File: src/rtl/alu_operand_loader.sv
// Front end of the N-bit ALU. It synchronises and debounces the pushbuttons and
// sequences operand entry (A, then B, then op) into registered ALU inputs.
module alu_operand_loader #(
    parameter int N               = 4,
    parameter int DEBOUNCE_CYCLES = 4
) (
    input  logic         clk,
    input  logic         rst,
    input  logic [N-1:0] sw,
    input  logic [2:0]   op_sw,
    input  logic         btn_load_n,
    input  logic         btn_clear_n,
    input  logic         btn_sum_n,
    input  logic         btn_subt_n,
    output logic [N-1:0] a,
    output logic [N-1:0] b,
    output logic [2:0]   op,
    output logic         op_sum,
    output logic         op_subt,
    output logic         operands_valid,
    output logic [1:0]   state
);

    localparam int CW = $clog2(DEBOUNCE_CYCLES + 1);
    localparam logic [CW-1:0] CNT_LAST = CW'(DEBOUNCE_CYCLES - 1);

    localparam int BTN_LOAD  = 0;
    localparam int BTN_CLEAR = 1;
    localparam int BTN_SUM   = 2;
    localparam int BTN_SUBT  = 3;

    typedef enum logic [1:0] {
        LOAD_A  = 2'd0,
        LOAD_B  = 2'd1,
        LOAD_OP = 2'd2,
        READY   = 2'd3
    } state_t;

    logic [3:0] btn_raw_n;
    logic [3:0] deb_lvl;
    logic [3:0] deb_prev_reg;

    assign btn_raw_n = {btn_subt_n, btn_sum_n, btn_clear_n, btn_load_n};

    // Per button: 2-FF synchroniser followed by a saturating agreement counter.
    // The level flips on the DEBOUNCE_CYCLES-th consecutive differing sample.
    genvar gi;
    generate
        for (gi = 0; gi < 4; gi++) begin : g_btn
            logic          sync1_reg;
            logic          sync2_reg;
            logic          lvl_reg;
            logic [CW-1:0] cnt_reg;

            always_ff @(posedge clk) begin
                if (rst) begin
                    sync1_reg <= 1'b1;
                    sync2_reg <= 1'b1;
                    lvl_reg   <= 1'b1;
                    cnt_reg   <= '0;
                end else begin
                    sync1_reg <= btn_raw_n[gi];
                    sync2_reg <= sync1_reg;
                    if (sync2_reg == lvl_reg) begin
                        cnt_reg <= '0;
                    end else if (cnt_reg == CNT_LAST) begin
                        lvl_reg <= sync2_reg;
                        cnt_reg <= '0;
                    end else begin
                        cnt_reg <= cnt_reg + 1'b1;
                    end
                end
            end

            assign deb_lvl[gi] = lvl_reg;
        end
    endgenerate

    always_ff @(posedge clk) begin
        if (rst) begin
            deb_prev_reg <= '1;
        end else begin
            deb_prev_reg <= deb_lvl;
        end
    end

    logic load_evt;
    logic clear_evt;

    // One-cycle pulse on the debounced press edge only; release is ignored.
    assign load_evt  = deb_prev_reg[BTN_LOAD]  & ~deb_lvl[BTN_LOAD];
    assign clear_evt = deb_prev_reg[BTN_CLEAR] & ~deb_lvl[BTN_CLEAR];

    state_t       state_reg, state_next;
    logic [N-1:0] a_reg, a_next;
    logic [N-1:0] b_reg, b_next;
    logic [2:0]   op_reg, op_next;
    logic         valid_reg;
    logic         op_sum_reg;
    logic         op_subt_reg;

    always_comb begin
        state_next = state_reg;
        a_next     = a_reg;
        b_next     = b_reg;
        op_next    = op_reg;
        if (clear_evt) begin
            state_next = LOAD_A;
            a_next     = '0;
            b_next     = '0;
            op_next    = 3'b111;
        end else if (load_evt) begin
            case (state_reg)
                LOAD_A: begin
                    a_next     = sw;
                    state_next = LOAD_B;
                end
                LOAD_B: begin
                    b_next     = sw;
                    state_next = LOAD_OP;
                end
                LOAD_OP: begin
                    op_next    = op_sw;
                    state_next = READY;
                end
                READY: begin
                    a_next     = sw;
                    state_next = LOAD_B;
                end
                default: state_next = LOAD_A;
            endcase
        end
    end

    always_ff @(posedge clk) begin
        if (rst) begin
            state_reg   <= LOAD_A;
            a_reg       <= '0;
            b_reg       <= '0;
            op_reg      <= 3'b111;
            valid_reg   <= 1'b0;
            op_sum_reg  <= 1'b0;
            op_subt_reg <= 1'b0;
        end else begin
            state_reg   <= state_next;
            a_reg       <= a_next;
            b_reg       <= b_next;
            op_reg      <= op_next;
            valid_reg   <= (state_next == READY);
            op_sum_reg  <= ~deb_lvl[BTN_SUM];
            // Sum has priority when both buttons are held.
            op_subt_reg <= ~deb_lvl[BTN_SUBT] & deb_lvl[BTN_SUM];
        end
    end

    assign a              = a_reg;
    assign b              = b_reg;
    assign op             = op_reg;
    assign op_sum         = op_sum_reg;
    assign op_subt        = op_subt_reg;
    assign operands_valid = valid_reg;
    assign state          = state_reg;

endmodule

File: config.mk
export PLATFORM = ihp-sg13g2
export DESIGN_NAME = alu_operand_loader
export DESIGN_NICKNAME = d
export VERILOG_FILES = /design/src/rtl/alu_operand_loader.sv
export SDC_FILE = /design/constraint.sdc
export NUM_CORES = 1
export LEC_CHECK = 0
export ABC_AREA = 0
export BUFFER_PORTS_ARGS = -buffer_cell sg13g2_buf_2
export CAP_MARGIN = 20
export CORE_MARGIN = 30
export CORE_UTILIZATION = 60
export DETAILED_ROUTE_END_ITERATION = 10
export HOLD_SLACK_MARGIN = 0.05
export PLACE_DENSITY = 0.95
export SYNTH_ARGS = -nofsm -noshare
export SYNTH_HDL_FRONTEND = slang
export SYNTH_SLANG_ARGS = --single-unit
File: constraint.sdc
create_clock -name clk -period 3 [get_ports clk]
set_clock_uncertainty 0.15 [all_clocks]
set_input_delay 0.45 -clock clk [delete_from_list [all_inputs] [get_ports clk]]
set_output_delay 0.45 -clock clk [all_outputs]
set_load 0.1 [all_outputs]
==> flow_metrics.py, run 1 <==
metrics = {
    "floorplan": {
        "io_pins": 29,
        "nWellTaps": 0,
        "rows": 19,
        "die_x_um": 134,
        "die_area_um2": 17900,
        "core_area_um2": 5270,
        "die_h_um": 134,
        "start_util": 0.618,
    },
    "global_routing": {
        "grt_pass1_wl_mm": 8.11,
        "antenna_found_initial": 0,
        "grt_max_degree": 9,
        "grt_pass1_vias": 1298,
        "grt-ovfl-total": 0,
        "grtUsageTotal": 0.0410,
    },
    "clock_network": {
        "cts_max_level": 3,
        "postCtsHoldBufs": 0,
        "ctsResizeCount": 0,
        "cts_setup_buffers": 0,
        "clkLatencyLatePin_ps": 220,
        "clock-sinks": 42,
        "numCtsBuffers": 9,
        "clk_transition_reported_paths_ps": 40,
        "cts_buffer_depth": 2,
        "cts_tree": "built",
        "cts_root_buf": "buf_4",
    },
    "route": {
        "wire_per_inst_um": 20.2,
        "vias": 1291,
        "top_layer_used": "Metal4",
        "drtIter0Drc": 44,
        "dr_wl_metal4_um": 139,
        "drc": 0,
        "antenna_left": 0,
        "wl_metal2_mm": 3.15,
        "wirelength_mm": 5.09,
        "viasPerCell": 5.12,
        "drt_first_pass_iters": 4,
        "metal3_length_mm": 1.81,
    },
    "worst_setup_path": {
        "cp_top_family": "flip-flops",
        "worst-path-max-fanout": 8,
        "critPathSlowestCell": "dfrbpq_1",
        "start_kind": "flip-flop",
        "cp.arrival_ps": 760,
        "crit_buf_inv": 1,
        "critPathRequiredTime_ps": 2400,
        "end_kind": "output port",
        "critPathMaxStageDelay_ps": 280,
        "critPathKind": "flip-flop to output port",
        "path_cells": "buf_2",
    },
    "final_layout": {
        "fillers": 232,
        "nNetsFinal": 261,
        "largest_reg_flops": 12,
        "fin_area_um2": 3960,
        "syn2layout_area_growth_pct": 21.6,
        "drive_above_1_share": 0.171,
        "n_antenna_cell": 0,
    },
    "timing": {
        "setup_slack_ps": 1640,
        "drv_fanout": 0,
        "slew_violations": 0,
        "rsz0062_at_grt": "no",
        "final_hold_viol_count": 0,
        "worstMarginPinSlew_ps": 221,
        "fmax_mhz": 736,
        "period_share": 0.453,
        "min_period_ps": 1360,
        "whs_ps": 138,
        "relSlewSlack": 0.912,
        "setup_viol": 0,
        "tns_ps": 0,
    },
    "placement": {
        "dp_slack_ps": 1710,
        "port-buffer-count": 28,
        "placed_cell_area_um2": 3800,
        "hpwl_mm": 4.11,
        "gp_congestion": 0.468,
    },
    "power_and_ir_drop": {
        "seqPwrFrac": 0.739,
        "power_density_nw_per_um2": 252,
        "swShare": 0.137,
        "power.share.clock": 0.235,
        "switchingPower_mw": 0.136,
        "design_power_total_mw": 0.998,
        "ir_worst_vdd_v": 0.00139,
        "p_comb_frac": 0.026,
        "power.leakage_nw": 102,
        "intPower_mw": 0.861,
    },
    "run": {
        "max_cap_viol_count": 0,
    },
    "synthesis": {
        "ys_ff_latch": 42,
        "synth_top_flop_cell": "dfrbpq_1",
        "ys.warnings.count": 1,
        "yosysTopAreaCellShare": 0.631,
        "syn-instance-count": 166,
        "synth_seq_area_share": 0.631,
        "ys_types": 22,
        "synth.most_common_cell": "dfrbpq_1",
        "synth_area_um2": 3260,
        "synth_top_area_cell": "dfrbpq_1",
        "synthTopCellsByArea": "dfrbpq_1, nor3_1, xnor2_1",
        "syn_avg_cell_area_um2": 19.6,
        "synth_commonest_cells": "dfrbpq_1, nor3_1, inv_1",
    },
    "run_status": {
        "outcome": "finished, final reports clean",
    },
    "min_path": {
        "hp-class": "flip-flop to flip-flop",
    },
}
==> power groups by stage <==
stage | logic, mW | clock network, mW | registers [mW]
3_3_place_gp | 0.0238 | 0 | 0.746
6_report | 0.0259 | 0.234 | 0.738
4_1_cts | 0.0249 | 0.242 | 0.737
3_5_place_dp | 0.0246 | 0 | 0.746
2_1_floorplan | 0.0173 | 0 | 0.746
5_1_grt | 0.0292 | 0.265 | 0.737
==> cell usage in the layout, fill, tap and decap left out <==
cell type,n
dfrbpq_1,42
tiehi,42
buf_2,28
nor3_1,22
inv_1,20
o21ai_1,12
or2_1,11
nand3_1,10
nand2_1,9
xnor2_1,9
buf_4,9
buf_1,8
a21oi_1,5
nand4_1,4
nand3b_1,4
nor2b_2,4
mux2_1,4
nor2_1,4
nand2b_1,2
nand2b_2,1
nor3_2,1
and3_1,1
==> through the flow <==
step                       util  std cells
after floorplan               -        207
after global placement    0.720        237
after detailed placement  0.720        237
after CTS                 0.751        252
after global routing      0.751        252
final                     0.751        252
==> final timing paths <==
check,start,end,slack (ps),cells after the start
worst max-delay path,state[0],state[0],1640,1
worst min-delay path,g_btn[3].sync1_reg,g_btn[3].sync2_reg,140,1
worst max register to register,g_btn[0].lvl_reg,operands_valid,1890,4
worst min register to register,g_btn[3].sync1_reg,g_btn[3].sync2_reg,140,1
==> worst register-to-register path: stages (launching register included) <==
cell and delay (ps):
dfrbpq_1 250, nand2b_2 160, buf_1 180, xnor2_1 130, and3_1 130
==> layer usage <==
metal   global-route usage  vias up
Metal5                   0        -
Metal4                   0        0
Metal3              0.0530       33
Metal2               0.119      543
Metal1                   -      715
==> layout make-up <==
type                    count  area (um^2)  share of cell area
flip-flops and latches     42         2060               0.519
multi-input cells         103         1050               0.265
repair buffers             36          312              0.0788
tie cells                  42          305              0.0769
clock buffers               9          131              0.0330
inverters                  14         76.2              0.0192
clock inverters             6         32.7             0.00824
==> logic make-up after synthesis <==
logic type / after synthesis / share of synthesized area
and+or+nand+nor: 73 / 0.212
DFF: 42 / 0.631
AOI/OAI and AO/OA: 17 / 0.0473
muxes: 4 / 0.0223
xor gates and xnor gates: 9 / 0.0401
other: 1 / 0.00223
buffers and inverters: 20 / 0.0445
Power figures use the tool's default switching activity.
==> run 2, diff against run 1 <==
- ABC_AREA: 0 -> 1
- CORE_UTILIZATION: 60 -> 49
- PLACE_DENSITY: 0.95 -> 0.87
- clock period: 3 -> 1.2 ns (I/O delays scaled with it)
==> run 2 against run 1 <==
- final cell count increased by 6.0%
- critical path type is now primary input to flip-flop
- register-to-register slack got worse by 1700 ps
- critical path depth grew 5
- first-iteration DRC count grew 68%
- core utilization shrank 11 points
- die area increased by 9.4%
- worst setup slack lost 1600 ps
- global-route usage down 0.31 points
- area after synthesis is 4.1% lower
- sequential share of layout area shrank 0.68 points
==> flow_metrics.py, run 2 <==
metrics = {
    "run_status": {
        "outcome": "finished, final reports clean",
    },
    "worst_setup_path": {
        "critPathMaxStageDelay_ps": 360,
        "cp.arrival_ps": 1060,
        "r2r_slack_ps": 160,
        "reg2reg_depth": 5,
        "start_kind": "primary input",
        "critPathRequiredTime_ps": 1130,
        "worst-path-max-fanout": 8,
        "end_kind": "flip-flop",
        "critPathKind": "primary input to flip-flop",
        "regToRegEndpoint": "b[0]",
        "path_cells": "dlygate4sd3_1 > buf_2 > inv_2 > nand2_2 > buf_1 > nor3_1",
        "r2r_start": "g_btn[0].lvl_reg",
        "critPathSlowestCell": "dlygate4sd3_1",
    },
    "min_path": {
        "hold_depth": 1,
        "hp-class": "flip-flop to flip-flop",
        "whs_endpoint": "g_btn[0].sync2_reg",
        "hold_path.startpoint": "g_btn[0].sync1_reg",
    },
    "floorplan": {
        "rows": 21,
        "die_x_um": 140,
        "start_util": 0.497,
        "nWellTaps": 0,
        "core_area_um2": 6290,
        "die_area_um2": 19600,
        "die_h_um": 140,
        "io_pins": 29,
    },
    "final_layout": {
        "largest_reg_flops": 12,
        "final_common_cell": "tiehi",
        "final_cell_mix": "tiehi, dfrbpq_1, buf_2, inv_1, nor2_1",
        "n_antenna_cell": 0,
        "nNetsFinal": 275,
        "syn2layout_area_growth_pct": 28.7,
        "fin_area_um2": 4020,
        "drive_above_1_share": 0.172,
    },
    "clock_network": {
        "cts_tree": "built",
        "clock-sinks": 42,
        "clkLatencyLatePin_ps": 220,
        "cts_max_level": 3,
        "cts_root_buf": "buf_4",
        "numCtsBuffers": 9,
        "cts_buffer_depth": 2,
        "clk_transition_reported_paths_ps": 40,
    },
    "route": {
        "antenna_left": 0,
        "wire_per_inst_um": 19.7,
        "drt_first_pass_iters": 4,
        "top_layer_used": "Metal4",
        "wirelength_mm": 5.25,
        "drc": 0,
        "metal3_length_mm": 2.23,
        "drtIter0Drc": 74,
        "wl_metal2_mm": 2.90,
        "vias": 1294,
        "viasPerCell": 4.85,
        "dr_wl_metal4_um": 118,
    },
    "synthesis": {
        "synth_compound_area_frac": 0.0377,
        "ys_types": 20,
        "syn_avg_cell_area_um2": 18.4,
        "synth.most_common_cell": "dfrbpq_1",
        "synth_top_flop_cell": "dfrbpq_1",
        "yosysTopAreaCellShare": 0.659,
        "ys_ff_latch": 42,
        "synth_top_area_cell": "dfrbpq_1",
        "synth_seq_area_share": 0.659,
        "syn-instance-count": 170,
        "synth.mux.area_fraction": 0,
        "yosys.area_share.xor_xnor": 0.00465,
        "ys.warnings.count": 1,
        "synth_area_um2": 3120,
        "synthTopCellsByArea": "dfrbpq_1, nor2_1, nand3_1",
        "synth-simple-area-share": 0.246,
        "synth_comb_area_leader": "simple AND/OR/NAND/NOR gates",
        "synth_commonest_cells": "dfrbpq_1, nor2_1, inv_1",
    },
    "run": {
        "max_cap_viol_count": 0,
    },
    "timing": {
        "worstMarginPinSlew_ps": 225,
        "relSlewSlack": 0.910,
        "drv_fanout": 0,
        "min_period_ps": 1130,
        "tns_ps": 0,
        "setup_viol": 0,
        "period_share": 0.938,
        "fmax_mhz": 888,
        "whs_ps": 119,
        "final_hold_viol_count": 0,
        "slew_violations": 0,
        "rsz0062_at_grt": "no",
        "setup_slack_ps": 74.1,
    },
    "global_routing": {
        "antenna_found_initial": 0,
        "grt_max_degree": 9,
        "grt-ovfl-total": 0,
        "grt_pass1_vias": 1328,
        "grt_pass1_wl_mm": 8.29,
        "grtUsageTotal": 0.0379,
    },
    "power_and_ir_drop": {
        "switchingPower_mw": 0.356,
        "power.leakage_nw": 166,
        "intPower_mw": 2.18,
        "p_comb_frac": 0.032,
        "power_density_nw_per_um2": 630,
        "swShare": 0.141,
        "ir_worst_vdd_v": 0.00349,
        "power.share.clock": 0.241,
        "seqPwrFrac": 0.727,
    },
    "placement": {
        "hpwl_mm": 3.91,
        "gp_congestion": 0.528,
        "port-buffer-count": 28,
        "placed_cell_area_um2": 3650,
        "dp_slack_ps": 184,
    },
}
==> run 2: worst max-delay path: cells and delay by family <==
| kind | cells | cell delay [ps] |
|---|---|---|
| buffers and inverters | 4 | 690 |
| AND/OR/NAND/NOR | 2 | 190 |
==> run 2: metal layers <==
metal | vias to the layer above | global-route usage
Metal4 | 0 | 0
Metal5 | - | 0
Metal3 | 30 | 0.0571
Metal2 | 532 | 0.0994
Metal1 | 732 | -
==> run 2: through the flow <==
stage / utilization / std cells / power, mW
2_1_floorplan: - / 211 / 1.90
3_3_place_gp: 0.580 / 238 / 1.92
3_5_place_dp: 0.580 / 238 / 1.92
4_1_cts: 0.639 / 266 / 2.55
5_1_grt: 0.640 / 267 / 2.61
6_report: 0.640 / 267 / 2.53
==> run 2: repair_timing <==
| item | CTS | global route |
|---|---|---|
| hold buffers | 12 | 0 |
| setup endpoints to repair | 0 | 1 |
| endpoints found under the hold margin | 14 | 0 |
| gates resized for setup | 0 | 0 |
| setup buffers | 0 | 1 |
==> run 2: cell type report <==
class                      count  area (um^2)
clock buffer                  10          138
clock inverter                 6         32.7
fill                         304         2260
inverter                      20          114
multi-input combinational    104          900
sequential                    42         2060
tie                           42          305
timing repair buffer          43          472
==> run 2: worst max path at each step <==
| stage | start | endpoint | slack (ps) | cells past startpoint |
|---|---|---|---|---|
| 3_5_place_dp | g_btn[0].lvl_reg | b[0] | 180 | 5 |
| 2_1_floorplan | state[1] | a[0] | 110 | 4 |
| 4_1_cts | rst | a[1] | 40 | 7 |
| 3_3_place_gp | g_btn[0].lvl_reg | b[1] | 180 | 5 |
| 5_1_grt | rst | b[0] | 40 | 6 |
| 6_report | rst | b[0] | 70 | 6 |
==> run 2: power groups by stage <==
stage / registers (mW) / logic, mW / clock network [mW]
after CTS: 1.84 / 0.0781 / 0.627
after floorplan: 1.86 / 0.0359 / 0
after global placement: 1.86 / 0.0525 / 0
after global routing: 1.84 / 0.0905 / 0.677
final: 1.84 / 0.0818 / 0.610
after detailed placement: 1.87 / 0.0541 / 0
==> run 2: cells by family after synthesis <==
logic type      Yosys count
buf+inv                  23
xor+xnor                  1
other cells               1
flops                    42
compound gates           13
simple gates             90
==> run 3, diff against run 2 <==
- CAP_MARGIN: 20 -> 10
- CORE_MARGIN: 30 -> 35
==> run 3 against run 2 <==
- worst setup slack improved by 52 ps
- total power shrank 0.64%
- flip-flop and latch count is the same
- sequential power barely moved
- die area up 15%
- final cell count fell by 0.37%
- routed wire length fell by 2.6%
- core utilization is 2.7 points higher
- combinational power shrank 0.9%
- design area fell by 0.18%
- fmax increased by 4.8%
- critical endpoint is now a[0]
- largest cell class unchanged
==> flow_metrics.py, run 3 (synthesis results as in run 2) <==
metrics = {
    "route": {
        "wire_per_inst_um": 19.2,
        "drc": 0,
        "antenna_left": 0,
        "drt_first_pass_iters": 4,
        "wirelength_mm": 5.11,
        "viasPerCell": 4.76,
        "drtIter0Drc": 61,
        "vias": 1265,
    },
    "clock_network": {
        "cts_max_level": 3,
        "cts_buffer_depth": 2,
        "postCtsHoldBufs": 12,
        "ctsResizeCount": 0,
        "clk_transition_reported_paths_ps": 40,
        "clock-sinks": 42,
        "cts_tree": "built",
        "clkLatencyLatePin_ps": 220,
        "cts_setup_buffers": 0,
        "cts_root_buf": "buf_4",
        "numCtsBuffers": 9,
    },
    "worst_setup_path": {
        "regToRegEndpoint": "b[1]",
        "worst-path-max-fanout": 8,
        "critPathRequiredTime_ps": 1150,
        "r2r_slack_ps": 180,
        "r2r_start": "g_btn[0].lvl_reg",
        "cp.arrival_ps": 1020,
        "end_kind": "flip-flop",
        "start_kind": "primary input",
        "reg2reg_depth": 5,
        "critPathKind": "primary input to flip-flop",
    },
    "final_layout": {
        "post-route-util": 0.667,
        "drive_above_1_share": 0.173,
        "syn2layout_area_growth_pct": 28.5,
        "nNetsFinal": 275,
        "final_common_cell": "tiehi",
        "largest_reg_flops": 12,
        "fillers": 286,
        "final_cell_mix": "tiehi, dfrbpq_1, buf_2, inv_1, nor2_1",
        "final-seq-area_um2": 2060,
        "n_antenna_cell": 0,
        "multi_input_area_um2": 900,
    },
    "global_routing": {
        "grt_pass1_vias": 1256,
        "grt_max_degree": 9,
        "grt_pass1_wl_mm": 7.79,
        "grtUsageTotal": 0.0320,
        "grt-ovfl-total": 0,
        "antenna_found_initial": 0,
    },
    "floorplan": {
        "core_area_um2": 6020,
        "start_util": 0.519,
        "die_area_um2": 22500,
        "nWellTaps": 0,
        "die_h_um": 150,
        "io_pins": 29,
        "die_x_um": 150,
        "rows": 20,
    },
    "power_and_ir_drop": {
        "power_density_nw_per_um2": 627,
        "ir_worst_vdd_v": 0.00522,
        "power.leakage_nw": 150,
        "design_power_total_mw": 2.52,
    },
    "min_path": {
        "hold_path.startpoint": "g_btn[3].sync1_reg",
        "hp-class": "flip-flop to flip-flop",
        "hold_depth": 1,
        "whs_endpoint": "g_btn[3].sync2_reg",
    },
    "timing": {
        "drv_fanout": 0,
        "min_period_ps": 1070,
        "fmax_mhz": 931,
        "worstMarginPinSlew_ps": 227,
        "final_hold_viol_count": 0,
        "rsz0062_at_grt": "no",
        "setup_viol": 0,
        "slew_violations": 0,
        "relSlewSlack": 0.910,
        "tns_ps": 0,
        "period_share": 0.895,
    },
    "placement": {
        "gp_congestion": 0.509,
        "hpwl_mm": 3.94,
        "port-buffer-count": 28,
    },
    "run": {
        "max_cap_viol_count": 0,
    },
    "run_status": {
        "outcome": "finished, final reports clean",
    },
}
-- run 3: cell types whose count changed in the layout (fill, tap and decap cells not counted) --
cell and delta:
buf_1 -1
-- run 3: worst max-delay path by stage --
stage,start,end,slack [ps]
2_1_floorplan,state[1],a[0],110
3_3_place_gp,state[1],a[3],220
3_5_place_dp,g_btn[0].lvl_reg,b[1],190
4_1_cts,rst,a[0],120
5_1_grt,rst,a[3],70
6_report,rst,a[0],130
-- run 3: metrics by stage --
| stage | cells | hold slack (ps) | setup slack [ps] | area [um^2] |
|---|---|---|---|---|
| after floorplan | 211 | 95.0 | 114 | 3430 |
| after global placement | 239 | 104 | 221 | 3660 |
| after detailed placement | 239 | 108 | 194 | 3660 |
| after CTS | 266 | 121 | 116 | 4020 |
| after global routing | 266 | 129 | 72.3 | 4020 |
| final | 266 | 116 | 126 | 4020 |
-- run 3: report_power, final --
part / switching, mW / internal [mW]
combinational: 0.0400 / 0.0410
sequential: 0.00493 / 1.84
clock: 0.304 / 0.290
-- run 3: area by class of cell --
class,instances,share of cell area
clock buffers,9,0.0325
clock inverters,6,0.00813
inverters,20,0.0285
multi-input cells,104,0.224
flip-flops and latches,42,0.513
tie cells,42,0.0759
repair buffers,43,0.117
-- run 3: layer usage --
layer / global-route usage / up-vias / wire length, um
Metal1: - / 722 / -
Metal2: 0.0800 / 521 / 2710
Metal3: 0.0511 / 22 / 2320
Metal4: 0 / 0 / 81
Metal5: 0 / - / 0
-- run 3: critical path: stages --
cell	delay, ps
dlygate4sd3_1	360
buf_2	120
inv_2	50
nand2_2	100
inv_2	90
nand2_1	70
nor2b_1	60
